===== config.mk =====
export PLATFORM = ihp-sg13g2
export DESIGN_NAME = fir_sym_mac
export DESIGN_NICKNAME = d
export VERILOG_FILES = /design/src/rtl/fir_sym_mac.sv
export SDC_FILE = /design/constraint.sdc
export NUM_CORES = 1
export LEC_CHECK = 0
export ABC_AREA = 0
export BUFFER_PORTS_ARGS = -buffer_cell sg13g2_buf_2
export CAP_MARGIN = 40
export CORE_MARGIN = 25
export CORE_UTILIZATION = 50
export DETAILED_ROUTE_END_ITERATION = 10
export GPL_TIMING_DRIVEN = 0
export PLACE_DENSITY_LB_ADDON = 0.25
export SLEW_MARGIN = 30
export SYNTH_ARGS = -nofsm -noshare
export SYNTH_HDL_FRONTEND = slang
export SYNTH_SLANG_ARGS = --single-unit

===== constraint.sdc =====
create_clock -name clk -period 4 [get_ports clk]
set_input_delay 0.4 -clock clk [delete_from_list [all_inputs] [get_ports clk]]
set_output_delay 0.4 -clock clk [all_outputs]
set_load 0.01 [all_outputs]

===== src/rtl/fir_sym_mac.sv =====
// fir_sym_mac: symmetric FIR sequencer, pre-adder and multiply-accumulate with saturated output
module fir_sym_mac #(
   parameter int WIDTH_DATA    = 8,
   parameter int WIDTH_COEF0   = 8,
   parameter int N_TAPS        = 16,
   parameter int WIDTH_MAC_OUT = 8,
   parameter int SHIFT         = 0
) (
   input  logic                               clk,
   input  logic                               clr,
   input  logic signed [WIDTH_DATA-1:0]       din,
   input  logic                               in_valid,
   output logic                               in_ready,
   output logic [$clog2(N_TAPS/2)-1:0]        add,
   input  logic signed [WIDTH_COEF0-1:0]      q,
   output logic signed [WIDTH_MAC_OUT-1:0]    dout,
   output logic                               out_valid
);
   localparam int HALF = N_TAPS / 2;
   localparam int AAW  = $clog2(HALF);
   localparam int PW   = WIDTH_DATA + 1;
   localparam int MW   = PW + WIDTH_COEF0;
   localparam int ACCW = MW + AAW;
   localparam int EW   = (ACCW > WIDTH_MAC_OUT ? ACCW : WIDTH_MAC_OUT) + 1;
   localparam logic [AAW-1:0] LAST = AAW'(HALF - 1);
   localparam logic signed [EW-1:0] ONE  = EW'(1);
   localparam logic signed [EW-1:0] MAXV = (ONE <<< (WIDTH_MAC_OUT - 1)) - ONE;
   localparam logic signed [EW-1:0] MINV = -(ONE <<< (WIDTH_MAC_OUT - 1));

   typedef enum logic [1:0] {IDLE, RUN, DRAIN} state_t;

   state_t                        state;
   logic signed [WIDTH_DATA-1:0]  x [N_TAPS];
   logic signed [PW-1:0]          p_reg;
   logic signed [PW-1:0]          p_k;
   logic signed [MW-1:0]          prod;
   logic signed [ACCW-1:0]        acc;
   logic signed [ACCW-1:0]        sum;
   logic signed [ACCW-1:0]        sh;
   logic signed [EW-1:0]          ext;
   logic signed [WIDTH_MAC_OUT-1:0] sat;

   assign in_ready = state == IDLE;

   // pre-add the mirrored pair at the current address; the mirror of k is N-1-k = {1, ~k}
   always_comb begin
      p_k  = PW'(x[add]) + PW'(x[{1'b1, ~add}]);
      prod = p_reg * q;
      sum  = acc + ACCW'(prod);
      sh   = sum >>> SHIFT;
      ext  = EW'(sh);
      sat  = ext > MAXV ? WIDTH_MAC_OUT'(MAXV) : ext < MINV ? WIDTH_MAC_OUT'(MINV) : ext[WIDTH_MAC_OUT-1:0];
   end

   // sequencer: accept in IDLE, walk the ROM in RUN (product lags the address by one), finish in DRAIN
   always_ff @(posedge clk) begin
      if (clr) begin
         state     <= IDLE;
         for (int i = 0; i < N_TAPS; i++) x[i] <= '0;
         acc       <= '0;
         p_reg     <= '0;
         add       <= '0;
         dout      <= '0;
         out_valid <= 1'b0;
      end else begin
         out_valid <= 1'b0;
         case (state)
            IDLE: if (in_valid) begin
               x[0] <= din;
               for (int i = 1; i < N_TAPS; i++) x[i] <= x[i-1];
               acc   <= '0;
               add   <= '0;
               state <= RUN;
            end
            RUN: begin
               p_reg <= p_k;
               if (add != '0) acc <= sum;
               if (add == LAST) state <= DRAIN;
               else add <= add + 1'b1;
            end
            DRAIN: begin
               dout      <= sat;
               out_valid <= 1'b1;
               state     <= IDLE;
            end
            default: state <= IDLE;
         endcase
      end
   end
endmodule


### After elaboration in Yosys (flattened, before gate mapping)

Memory sizes are Yosys's and may differ from the RTL's. A register that Yosys moved wholly into a read port is not among the register bits.
Index checks and enable logic that the tools add are counted.

* register bits after elaboration: 43
* memory bits (writable): 128
* input bits: 19
* logic and storage cells: 79
* memories kept: 1

Memory list
* x: depth 16, bits a word 8, rd ports 17, clocked after Yosys merged registers in 1, write ports 16, RTL line 33 `logic signed [WIDTH_DATA-1:0] x [N_TAPS];`

* $add $sub $neg: 3
* $mul: 1
* $lt $le $gt $ge: 2
* equality and inequality tests: 7
* multiplexer cells: 36
* bitwise logic cells: 17
* reductions and logical operators: 6

Operators with widths (number)
* 8-bit 2-to-1 mux: 18
* 20-bit 2-to-1 mux: 2
* 20-bit one-hot mux with 2 select lines: 1
* 20-bit by 17-bit adder with 20-bit output: 1
* 20-bit by 8-bit greater-than comparator with 1-bit output, second input constant: 1
* 20-bit by 8-bit less-than comparator with 1-bit output, second input constant: 1
* 9-bit by 8-bit multiplier with 17-bit output: 1
* 1-bit bitwise OR: 16
* 3-bit 2-to-1 mux: 4
* 8-bit by 8-bit adder with 9-bit output: 1
* 2-bit != test, second input constant: 4
* 1-bit 2-to-1 mux: 7
* 3-bit one-hot mux with 2 select lines: 1
* 3-bit AND reduction: 2
* 2-bit 2-to-1 mux: 2
* 2-bit one-hot mux with 2 select lines: 1
* 3-bit by 1-bit adder with 3-bit output, second input constant: 1
* 3-bit equality test, second input constant: 1
* 3-bit inverter: 1
* 3-bit nonzero test: 1
* 2-bit by 1-bit equality test with 1-bit output, second input constant: 1
* 2-bit equality test, second input constant: 1
* 2-bit logical NOT: 1
* 2-bit AND reduction: 1
* 2-bit nonzero test: 1

### Logic depth before layout (Yosys ltp)

Gate-level depths: netlist (run 1).

* word-level depth: 5
* gate-level depth with buffers: 27

### Worst setup path before layout (run 1)

OpenSTA, ideal clock, no wires.

* path type: input port to flip-flop
* start: input q[2]
* end: register dout[2]
* library setup time: 127 ps
* arrival time: 3119 ps
* data required time: 3873 ps
* slack: 754 ps
* stages: 24
* buffers on the path: 7
* cell sequence: buf_16 buf_16 buf_8 buf_4 nand2_1 xor2_1 xnor2_1 xnor2_1 xnor2_1 nand2_1 a221oi_1 nand2_2 o21ai_1 buf_4 a21oi_2 or4_1 buf_4 o21ai_1 xor2_1 nand4_1 nor4_2 a21oi_2 buf_8 o21ai_1

* cells in the longest elaborated chain, start to end: 5

RTL lines
* start: declaration: RTL line 15 `input logic signed [WIDTH_COEF0-1:0] q,`
* 9-bit by 8-bit multiplier with 17-bit output (*): RTL line 48 `prod = p_reg * q;`
* 20-bit by 17-bit adder with 20-bit output (*): RTL line 49 `sum = acc + ACCW'(prod);`
* 20-bit by 8-bit less-than comparator with 1-bit output: RTL line 52 `sat = ext > MAXV ? WIDTH_MAC_OUT'(MAXV) : ext < MINV ? WIDTH_MAC_OUT'(MINV) : ext[WIDTH_MAC_OUT-1:0];`
* 8-bit 2-to-1 mux: RTL line 52
* 8-bit 2-to-1 mux (*): RTL line 52
* end signal: assignment: RTL line 82 `dout <= sat;`
* end: declaration: RTL line 16 `output logic signed [WIDTH_MAC_OUT-1:0] dout,`

Every way passes the cells marked *; elsewhere a longest branch is shown, timed or not.
A chain may end at the register's enable or synchronous reset.

### Worst setup path in the final report (run 1)

* start: register p_reg[8]
* end: register dout[0]

* cells in the longest elaborated chain, start to end: 5

RTL lines
* start: declaration: RTL line 34 `logic signed [PW-1:0] p_reg;`
* start signal: assignment: RTL line 76 `p_reg <= p_k;`
* 9-bit by 8-bit multiplier with 17-bit output (*): RTL line 48
* 20-bit by 17-bit adder with 20-bit output (*): RTL line 49
* 20-bit by 8-bit less-than comparator with 1-bit output: RTL line 52
* 8-bit 2-to-1 mux: RTL line 52
* 8-bit 2-to-1 mux (*): RTL line 52

Marked as above.

==> results of run 1 <==
## cell families after synthesis
logic type                count (synthesis)
and+or+nand+nor                         838
AOI/OAI and AO/OA                       470
buffers and inverters                   267
xor gates and xnor gates                187
DFF                                     174
muxes                                    62
other                                     1
## power by group through the flow
stage / Clock [mW] / Sequential, mW / Combinational, mW
after floorplan: 0 / 2.41 / 0.782
after global placement: 0 / 2.41 / 0.982
after detailed placement: 0 / 2.41 / 1.04
after CTS: 1.79 / 2.39 / 1.07
after global routing: 1.87 / 2.39 / 1.26
final: 1.78 / 2.39 / 1.15
## worst min-delay path by stage
| stage | from | endpoint | slack, ns | cells after the start |
|---|---|---|---|---|
| after floorplan | x[15][0] | x[15][0] | 0.28 | 2 |
| after global placement | x[15][4] | x[15][4] | 0.29 | 2 |
| after detailed placement | x[15][4] | x[15][4] | 0.29 | 2 |
| after CTS | din[3] | x[0][3] | 0.17 | 3 |
| after global routing | din[2] | x[0][2] | 0.18 | 3 |
| final | din[3] | x[0][3] | 0.20 | 3 |
## worst max-delay path, delay by kind of cell (launching register included)
kind / cells / cell delay, ns
XOR/XNOR: 3 / 0.51
AO/OA/AOI/OAI: 2 / 0.27
buffers and inverters: 9 / 0.98
flip-flops: 1 / 0.19
AND/OR/NAND/NOR: 11 / 1.67
## area by class of cell
class	instances	area (µm²)	share of cell area
sequential	174	8526	0.2662
clock buffer	49	1504	0.04696
tie	174	1263	0.03942
timing repair buffer	210	1747	0.05455
multi-input combinational	1557	16290	0.5086
buffer	230	2429	0.07585
inverter	36	196.0	0.006118
clock inverter	14	76.20	0.002379
## metal layers
layer   share of wire  vias to the layer above
Metal3           0.40                      616
Metal2           0.53                     6982
Metal5         0.0020                        -
Metal4          0.075                       27
Metal1              -                     7638
## synth_stat cells, types with 7 or more instances
master / count
a21o_1: 35
a21oi_1: 228
a21oi_2: 10
a221oi_1: 24
a22oi_1: 46
and2_1: 34
and3_1: 11
buf_1: 154
buf_2: 35
buf_4: 17
buf_8: 19
dfrbpq_1: 174
inv_1: 36
mux2_1: 30
mux4_1: 32
nand2_1: 429
nand2_2: 9
nand2b_1: 38
nand3_1: 58
nand3b_1: 7
nand4_1: 32
nor2_1: 106
nor2b_1: 30
nor3_1: 17
nor4_1: 16
nor4_2: 10
o21ai_1: 127
or2_1: 15
or4_1: 9
xnor2_1: 140
xor2_1: 47
## what timing repair did
item,4_1_cts,5_1_grt
gates resized for setup,19,60
setup endpoints to repair,9,8
pin swaps,15,73
hold buffers,0,0
endpoints found under the hold margin,0,0
setup buffers,12,65
## metrics by stage
stage | power [mW] | TNS [ns]
floorplan | 3.189 | 0
global placement | 3.392 | -0.3839
detailed placement | 3.446 | -8.077
CTS | 5.242 | 0
global route | 5.518 | -0.06411
finish | 5.318 | 0
==> flow_metrics.tcl, run 1 <==
set metrics [dict create \
    status "complete, but fails checks" \
    violations "fanout limit" \
    areaGrowthSynthToFinish_pct 17.27 \
    nets 2451 \
    worstReg2RegEnd "dout[0]" \
    boundaryPins 32 \
    synth.distinct_cells 38 \
    n_antenna_cell 0 \
    ys_seq_area_frac 0.3121 \
    cts_tree "built" \
    crit_slowest_cell "and4_1" \
    crit_end "dout[0]" \
    busiest_layer "Metal2" \
    coreArea_um2 53790 \
    synth_top_cell_by_area "dfrbpq_1" \
    synth.area.top_cells "dfrbpq_1 (31%), nand2_1 (11%), a21oi_1 (7.6%), xnor2_1 (7.4%), mux4_1 (4.5%)" \
    grt_util_metal3 0.1396 \
    die_w_um 283.7 \
    cts_root_buf "buf_8" \
    utilization 0.5955 \
    internal_power_mw 4.050 \
    setup_ws_ns 0.2318 \
    cts_buffers 49 \
    drv_fanout 1 \
    taps 0 \
    antenna_found_initial 0 \
    synth_cells 1999 \
    slowest_delay_ns 0.23 \
    worst_clock_skew_ns 0.008059 \
    grt_usage 0.09729 \
    synth_top_flop_cell "dfrbpq_1" \
    r2r_start "p_reg[8]" \
    syn-mean-instance-area_um2 13.66 \
    placed_area_um2 29570 \
    synth-xor-area-share 0.09938 \
    vias_per_cell 6.245 \
    cp_max_fo 8 \
    wirelength_metal2_um 32150 \
    wire_per_inst_um 25.05 \
    synth_comb_area_leader "simple AND/OR/NAND/NOR gates" \
    grt_max_degree 17 \
    firstDrtPassIters 5 \
    critPathLaunch "p_reg[8]" \
    vdd_drop_max_mv 3.643 \
    synth.cell_area_um2 27310 \
    cp.arrival_ns 4.00 \
    drt_iter0_drc 1075 \
    fillCellCount 2962 \
    dr_wl_metal4_um 4573 \
    final_common_cell "nand2_1" \
    yosysTopAreaCellShare 0.3121 \
    timing.hold.ws_ns 0.1990 \
    synth_compound_area_frac 0.1705 \
    p_leak_nw 1521 \
    clk_path_buf_depth 3 \
    clk_latency_ns 0.37 \
    cts_sinks 174 \
    synth-seq-cells 174 \
    synth_warnings 1 \
    hold_viol_final 0 \
    p_sw_mw 1.267 \
    grt_pass1_vias 14366 \
    metal4_usage 0.01109 \
    clk_pin_slew_ns 0.03 \
    critPathLaunchType "register" \
    stdcell_area_um2 32030 \
    worst-r2r-cell-count 25 \
    largest_reg_flops 128 \
    fin_crit_ns 3.768 \
    endpoint_kind "register" \
    path_class "reg -> reg" \
    p_seq_frac 0.449 \
    pwr-share-comb 0.216 \
    worstMarginPinSlew_ns 0.3823 \
    required_ns 4.23 \
    final_cell_mix "nand2_1 (427), buf_1 (285), a21oi_1 (225), tiehi (174), dfrbpq_1 (173)" \
    die_h_um 283.7 \
    drc 0 \
    overflow 0 \
    metal2_usage 0.2513 \
    vias 15263 \
    wl_metal3_um 24370 \
    grt_pass1_wl_um 94490 \
    power.density_nw_per_um2 166.0 \
    hold_class "in -> reg" \
    initial_core_util 0.5078 \
    period_share 0.9421 \
    pwr-share-clk 0.335 \
    cts_max_level 5 \
    dp_slack_ns -0.8707 \
    ant_nets 0 \
    relSlewSlack 0.8475 \
    drive_gt1_frac 0.1047 \
    fp-row-count 61 \
    finalNonFillerCells 2444 \
    setup_violations 0 \
    routed_wl_um 61210 \
    fmax_mhz 265.4 \
    swShare 0.2382 \
    synth-simple-area-share 0.2580 \
    io_buffers 22 \
    gp_congestion 0.4848 \
    dp_hpwl_um 48430 \
    cap_viol_max_count 0 \
    ff2ff_setup_slack_ns 0.23 \
    die_area_um2 80500 \
    dp_cells 2305 \
    maxSlewViolCount 0 \
    synthMuxAreaShare 0.06457 \
]
Power figures use the tool's default switching activity.
==> run 2: changes to the inputs <==
Settings changed: CORE_UTILIZATION 50 to 65, CTS_BUF_LIST set to sg13g2_buf_4.
==> run 2 against run 1 <==
The flow still finishes with violations (fanout limit). Fmax shrank 1.7%. Clock-buffer cell count is the same. Combinational power is essentially flat. Die area shrank 19%. Non-clock buffer count shrank 17. Via count grew 2.0%. Register-to-register slack lost 0.06 ns. Wire length shrank 1.0%. Clock power shrank 49%. Largest power group unchanged.
==> flow_metrics.tcl, run 2 (synthesis results as in run 1) <==
set metrics [dict create \
    grt_max_degree 17 \
    pwr-share-comb 0.256 \
    cap_viol_max_count 0 \
    fillCellCount 1916 \
    final_common_cell "nand2_1" \
    finalNonFillerCells 2427 \
    cts_tree "built" \
    n_antenna_cell 0 \
    die_area_um2 65020 \
    cp_max_fo 8 \
    clk_latency_ns 0.39 \
    io_buffers 22 \
    period_share 0.9581 \
    boundaryPins 32 \
    multi_input_area_um2 16250 \
    firstDrtPassIters 5 \
    internal_power_mw 3.292 \
    total_power_mw 4.409 \
    dp_cells 2305 \
    cp.arrival_ns 4.11 \
    min_to "x[0][7]" \
    taps 0 \
    power.density_nw_per_um2 142.4 \
    nets 2434 \
    ant_nets 0 \
    totalNegativeSetupSlack_ns 0 \
    overflow 0 \
    die_w_um 255.0 \
    relSlewSlack 0.8471 \
    clk_pin_slew_ns 0.05 \
    grt_pass1_vias 14344 \
    fp-row-count 53 \
    hold_class "in -> reg" \
    p_sw_mw 1.116 \
    crit_slowest_cell "nand4_1" \
    fmax_mhz 260.9 \
    worst-r2r-cell-count 27 \
    fin_crit_ns 3.832 \
    p_seq_frac 0.540 \
    cts_root_buf "buf_4" \
    r2r_start "p_reg[7]" \
    required_ns 4.27 \
    cts_buffers 49 \
    clk_path_buf_depth 3 \
    drive_gt1_frac 0.09559 \
    p_leak_nw 781.1 \
    path_class "in -> reg" \
    endpoint_kind "register" \
    slowest_delay_ns 0.29 \
    areaGrowthSynthToFinish_pct 13.35 \
    timing.hold.ws_ns 0.1765 \
    status "complete, but fails checks" \
    cts_sinks 174 \
    hold_viol_final 0 \
    vias 15562 \
    drt_iter0_drc 1307 \
    cts_max_level 5 \
    vdd_drop_max_mv 3.994 \
    ff2ff_setup_slack_ns 0.17 \
    crit_top_cell "buf_2" \
    worstReg2RegEnd "dout[0]" \
    wire_per_inst_um 24.96 \
    routed_wl_um 60570 \
    antenna_found_initial 0 \
    critPathLaunchType "input pin" \
    swShare 0.2531 \
    dp_slack_ns -0.8069 \
    largest_reg_flops 128 \
    gp_congestion 0.4708 \
    seqCellArea_um2 8526 \
    grt_usage 0.1203 \
    coreArea_um2 40970 \
    drc 0 \
    drv_fanout 1 \
    vias_per_cell 6.412 \
    worstMarginPinSlew_ns 0.3833 \
    hold_depth 3 \
    initial_core_util 0.6668 \
    worst_clock_skew_ns 0.01026 \
    maxSlewViolCount 0 \
    setup_ws_ns 0.1675 \
    final_cell_mix "nand2_1 (429), buf_1 (283), a21oi_1 (226), tiehi (174), dfrbpq_1 (173)" \
    pwr-share-clk 0.204 \
    setup_violations 0 \
    violations "fanout limit" \
    die_h_um 255.0 \
    grt_pass1_wl_um 94360 \
    dp_hpwl_um 48770 \
    min_from "din[7]" \
]
==> run 2: metrics by stage <==
| stage | instance area, µm² | utilization |
|---|---|---|
| 4_1_cts | 30510 | 0.7448 |
| 3_5_place_dp | 29570 | 0.7219 |
| 2_1_floorplan | 28570 | - |
| 5_1_grt | 30960 | 0.7557 |
| 6_report | 30960 | 0.7557 |
| 3_3_place_gp | 28770 | 0.7023 |
==> run 2: worst max path at each step <==
stage / start / end / slack [ns] / cells past startpoint
floorplan: q[2] / dout[2] / 0.75 / 24
global placement: q[2] / dout[0] / -0.07 / 24
detailed placement: q[2] / dout[0] / -0.81 / 27
CTS: q[1] / dout[0] / 0.01 / 28
global route: p_reg[8] / dout[4] / -0.04 / 26
finish: q[0] / dout[0] / 0.17 / 29
==> run 2: worst max-delay path: cells and delay by family <==
family / cells / cell delay, ns
and+or+nand+nor: 9 / 1.14
AOI/OAI and AO/OA: 5 / 0.63
buffers and inverters: 14 / 1.82
muxes: 1 / 0.12
==> run 2: per-layer routing <==
metal   track usage  routed length, µm  up-vias  part of all wire
Metal1            -                  -     7591                 -
Metal2       0.3274              31520     7034              0.52
Metal3       0.1587              22510      923              0.37
Metal4      0.01495               6397       14              0.11
Metal5            0                145        -            0.0024
==> run 2: layout make-up <==
| type | count | share of cell area |
|---|---|---|
| multi-input combinational | 1557 | 0.5249 |
| sequential | 174 | 0.2754 |
| buffer | 230 | 0.07783 |
| timing repair buffer | 193 | 0.04935 |
| tie | 174 | 0.04079 |
| clock buffer | 49 | 0.02297 |
| inverter | 36 | 0.006329 |
| clock inverter | 14 | 0.002461 |
==> run 2: timing repair <==
item                       in CTS  in global routing
setup buffers                  14                 46
hold buffers                    0                  0
pin swaps                      10                 35
gates resized for setup        12                 32
setup endpoints to repair       8                  8
==> run 2: power by group through the flow <==
stage / Combinational (mW) / Clock (mW) / Sequential [mW]
detailed placement: 1.03 / 0 / 2.41
global placement: 0.962 / 0 / 2.41
finish: 1.13 / 0.900 / 2.38
floorplan: 0.782 / 0 / 2.41
CTS: 1.06 / 0.894 / 2.38
global route: 1.23 / 0.962 / 2.38
==> run 3: changes to the inputs <==
Settings changed: CORE_UTILIZATION 65 to 59.
Clock period 4 ns to 3.1 ns, I/O delays scaled along.
==> run 3 against run 2 <==
The flow finishes with violations (fanout limit, setup timing). Global-route usage grew 0.079 points. Sequential power grew 29%. Clock skew grew 0.0024 ns. Power grew 34%. Largest power group unchanged.
==> flow_metrics.tcl, run 3 (synthesis results as in run 1) <==
set metrics [dict create \
    drive_gt1_frac 0.1327 \
    largest_reg_flops 128 \
    cap_viol_max_count 0 \
    vias 16320 \
    nets 2584 \
    grt_pass1_wl_um 100600 \
    hold_class "in -> reg" \
    final_cell_mix "nand2_1 (414), buf_1 (377), a21oi_1 (218), tiehi (174), dfrbpq_1 (169)" \
    fillCellCount 2158 \
    slowest_delay_ns 0.38 \
    cts_sinks 174 \
    final_common_cell "nand2_1" \
    grt_pass1_vias 15072 \
    cp.arrival_ns 3.96 \
    setup_ws_ns -0.5826 \
    hold_viol_final 0 \
    fp-row-count 56 \
    gp_congestion 0.4944 \
    r2r_start "p_reg[1]" \
    min_to "x[0][2]" \
    worst_clock_skew_ns 0.01270 \
    boundaryPins 32 \
    placed_area_um2 29610 \
    coreArea_um2 45420 \
    min_from "din[2]" \
    fmax_mhz 271.6 \
    drv_fanout 1 \
    p_leak_nw 964.2 \
    routed_wl_um 66100 \
    vias_per_cell 6.333 \
    setup_violations 15 \
    cts_hold_buf 0 \
    ant_nets 0 \
    die_w_um 265.2 \
    path_class "in -> reg" \
    worst-r2r-cell-count 26 \
    cts_buffers 49 \
    violations "fanout limit, setup timing" \
    taps 0 \
    finalNonFillerCells 2577 \
    required_ns 3.37 \
    ff2ff_setup_slack_ns -0.56 \
    antenna_found_initial 0 \
    critPathLaunchType "input pin" \
    areaGrowthSynthToFinish_pct 21.20 \
    io_buffers 22 \
    drc 0 \
    crit_slowest_cell "nand4_1" \
    worstReg2RegEnd "dout[0]" \
    cts_tree "built" \
    hold_depth 3 \
    status "complete, but fails checks" \
    cp_max_fo 8 \
    wire_per_inst_um 25.65 \
    dp_cells 2305 \
    clk_latency_ns 0.40 \
    period_share 1.188 \
    fin_crit_ns 3.683 \
    dp_hpwl_um 48620 \
    die_area_um2 70310 \
    drt_iter0_drc 1597 \
    overflow 0 \
    worstMarginPinSlew_ns 0.3955 \
    n_antenna_cell 0 \
    cts_root_buf "buf_4" \
    clk_path_buf_depth 3 \
    maxSlewViolCount 0 \
    die_h_um 265.2 \
    crit_top_cell "buf_8" \
    grt_max_degree 17 \
    vdd_drop_max_mv 4.526 \
    rsz0062_at_grt "yes" \
    relSlewSlack 0.8423 \
    initial_core_util 0.6014 \
    endpoint_kind "register" \
    dp_slack_ns -1.688 \
    power.density_nw_per_um2 178.7 \
    total_power_mw 5.917 \
    grt_usage 0.1211 \
    stdcell_area_um2 33110 \
    firstDrtPassIters 5 \
    clk_pin_slew_ns 0.04 \
    cts_max_level 5 \
]
## run 3: cell types whose count changed in the layout (fill, tap and decap cells not counted), moves of 15 or more
cell     delta
nand2_2    +15
nand2_1    -15
buf_8      +25
buf_2      +15
buf_1      +94
## run 3: routing by layer
layer,share of wire,wire (µm),GRT usage,up-vias
Metal1,-,-,-,7902
Metal2,0.52,34220,0.3310,7412
Metal3,0.36,24080,0.1545,988
Metal4,0.12,7732,0.02007,18
Metal5,0.00095,63,0,-
## run 3: worst max path at each step
stage,start,end,slack (ns),cells past startpoint
floorplan,q[3],dout[2],0.01,22
global placement,q[0],dout[1],-0.88,25
detailed placement,q[0],dout[0],-1.69,28
CTS,p_reg[3],dout[0],-0.49,23
global route,p_reg[1],dout[0],-0.84,26
finish,q[2],dout[0],-0.58,28
## run 3: final cells by class
cell class / instances / area [µm²] / share of cell area
buffer: 217 / 2542 / 0.07678
clock buffer: 49 / 711.2 / 0.02148
multi-input combinational: 1557 / 16470 / 0.4974
inverter: 36 / 199.6 / 0.006029
tie: 174 / 1263 / 0.03815
timing repair buffer: 356 / 3313 / 0.1001
sequential: 174 / 8533 / 0.2578
clock inverter: 14 / 76.20 / 0.002302
## run 3: power by group
part	internal, mW	total, mW	switching [mW]
Sequential	3.06	3.07	0.0119
Clock	0.592	1.17	0.577
Combinational	0.735	1.68	0.939
Total	4.39	5.92	1.53
## run 3: critical path, delay by kind of cell
kind | cells | cell delay, ns
buffers and inverters | 11 | 1.13
XOR/XNOR | 4 | 0.64
AO/OA/AOI/OAI | 7 | 0.94
AND/OR/NAND/NOR | 6 | 0.92
## run 3: stage by stage
stage / TNS, ns / utilization / hold WS (ns)
CTS: -4.291 / 0.7223 / 0.06443
global route: -9.643 / 0.7289 / 0.04826
detailed placement: -23.26 / 0.6519 / 0.2958
global placement: -8.444 / 0.6342 / 0.2885
finish: -5.616 / 0.7289 / 0.08639
floorplan: 0 / - / 0.2775
## run 3: repair_timing
action                     in CTS  in global routing
setup buffers                 214                 56
resized for setup             146                 73
setup endpoints to repair      19                 21
pin swaps                     111                 88
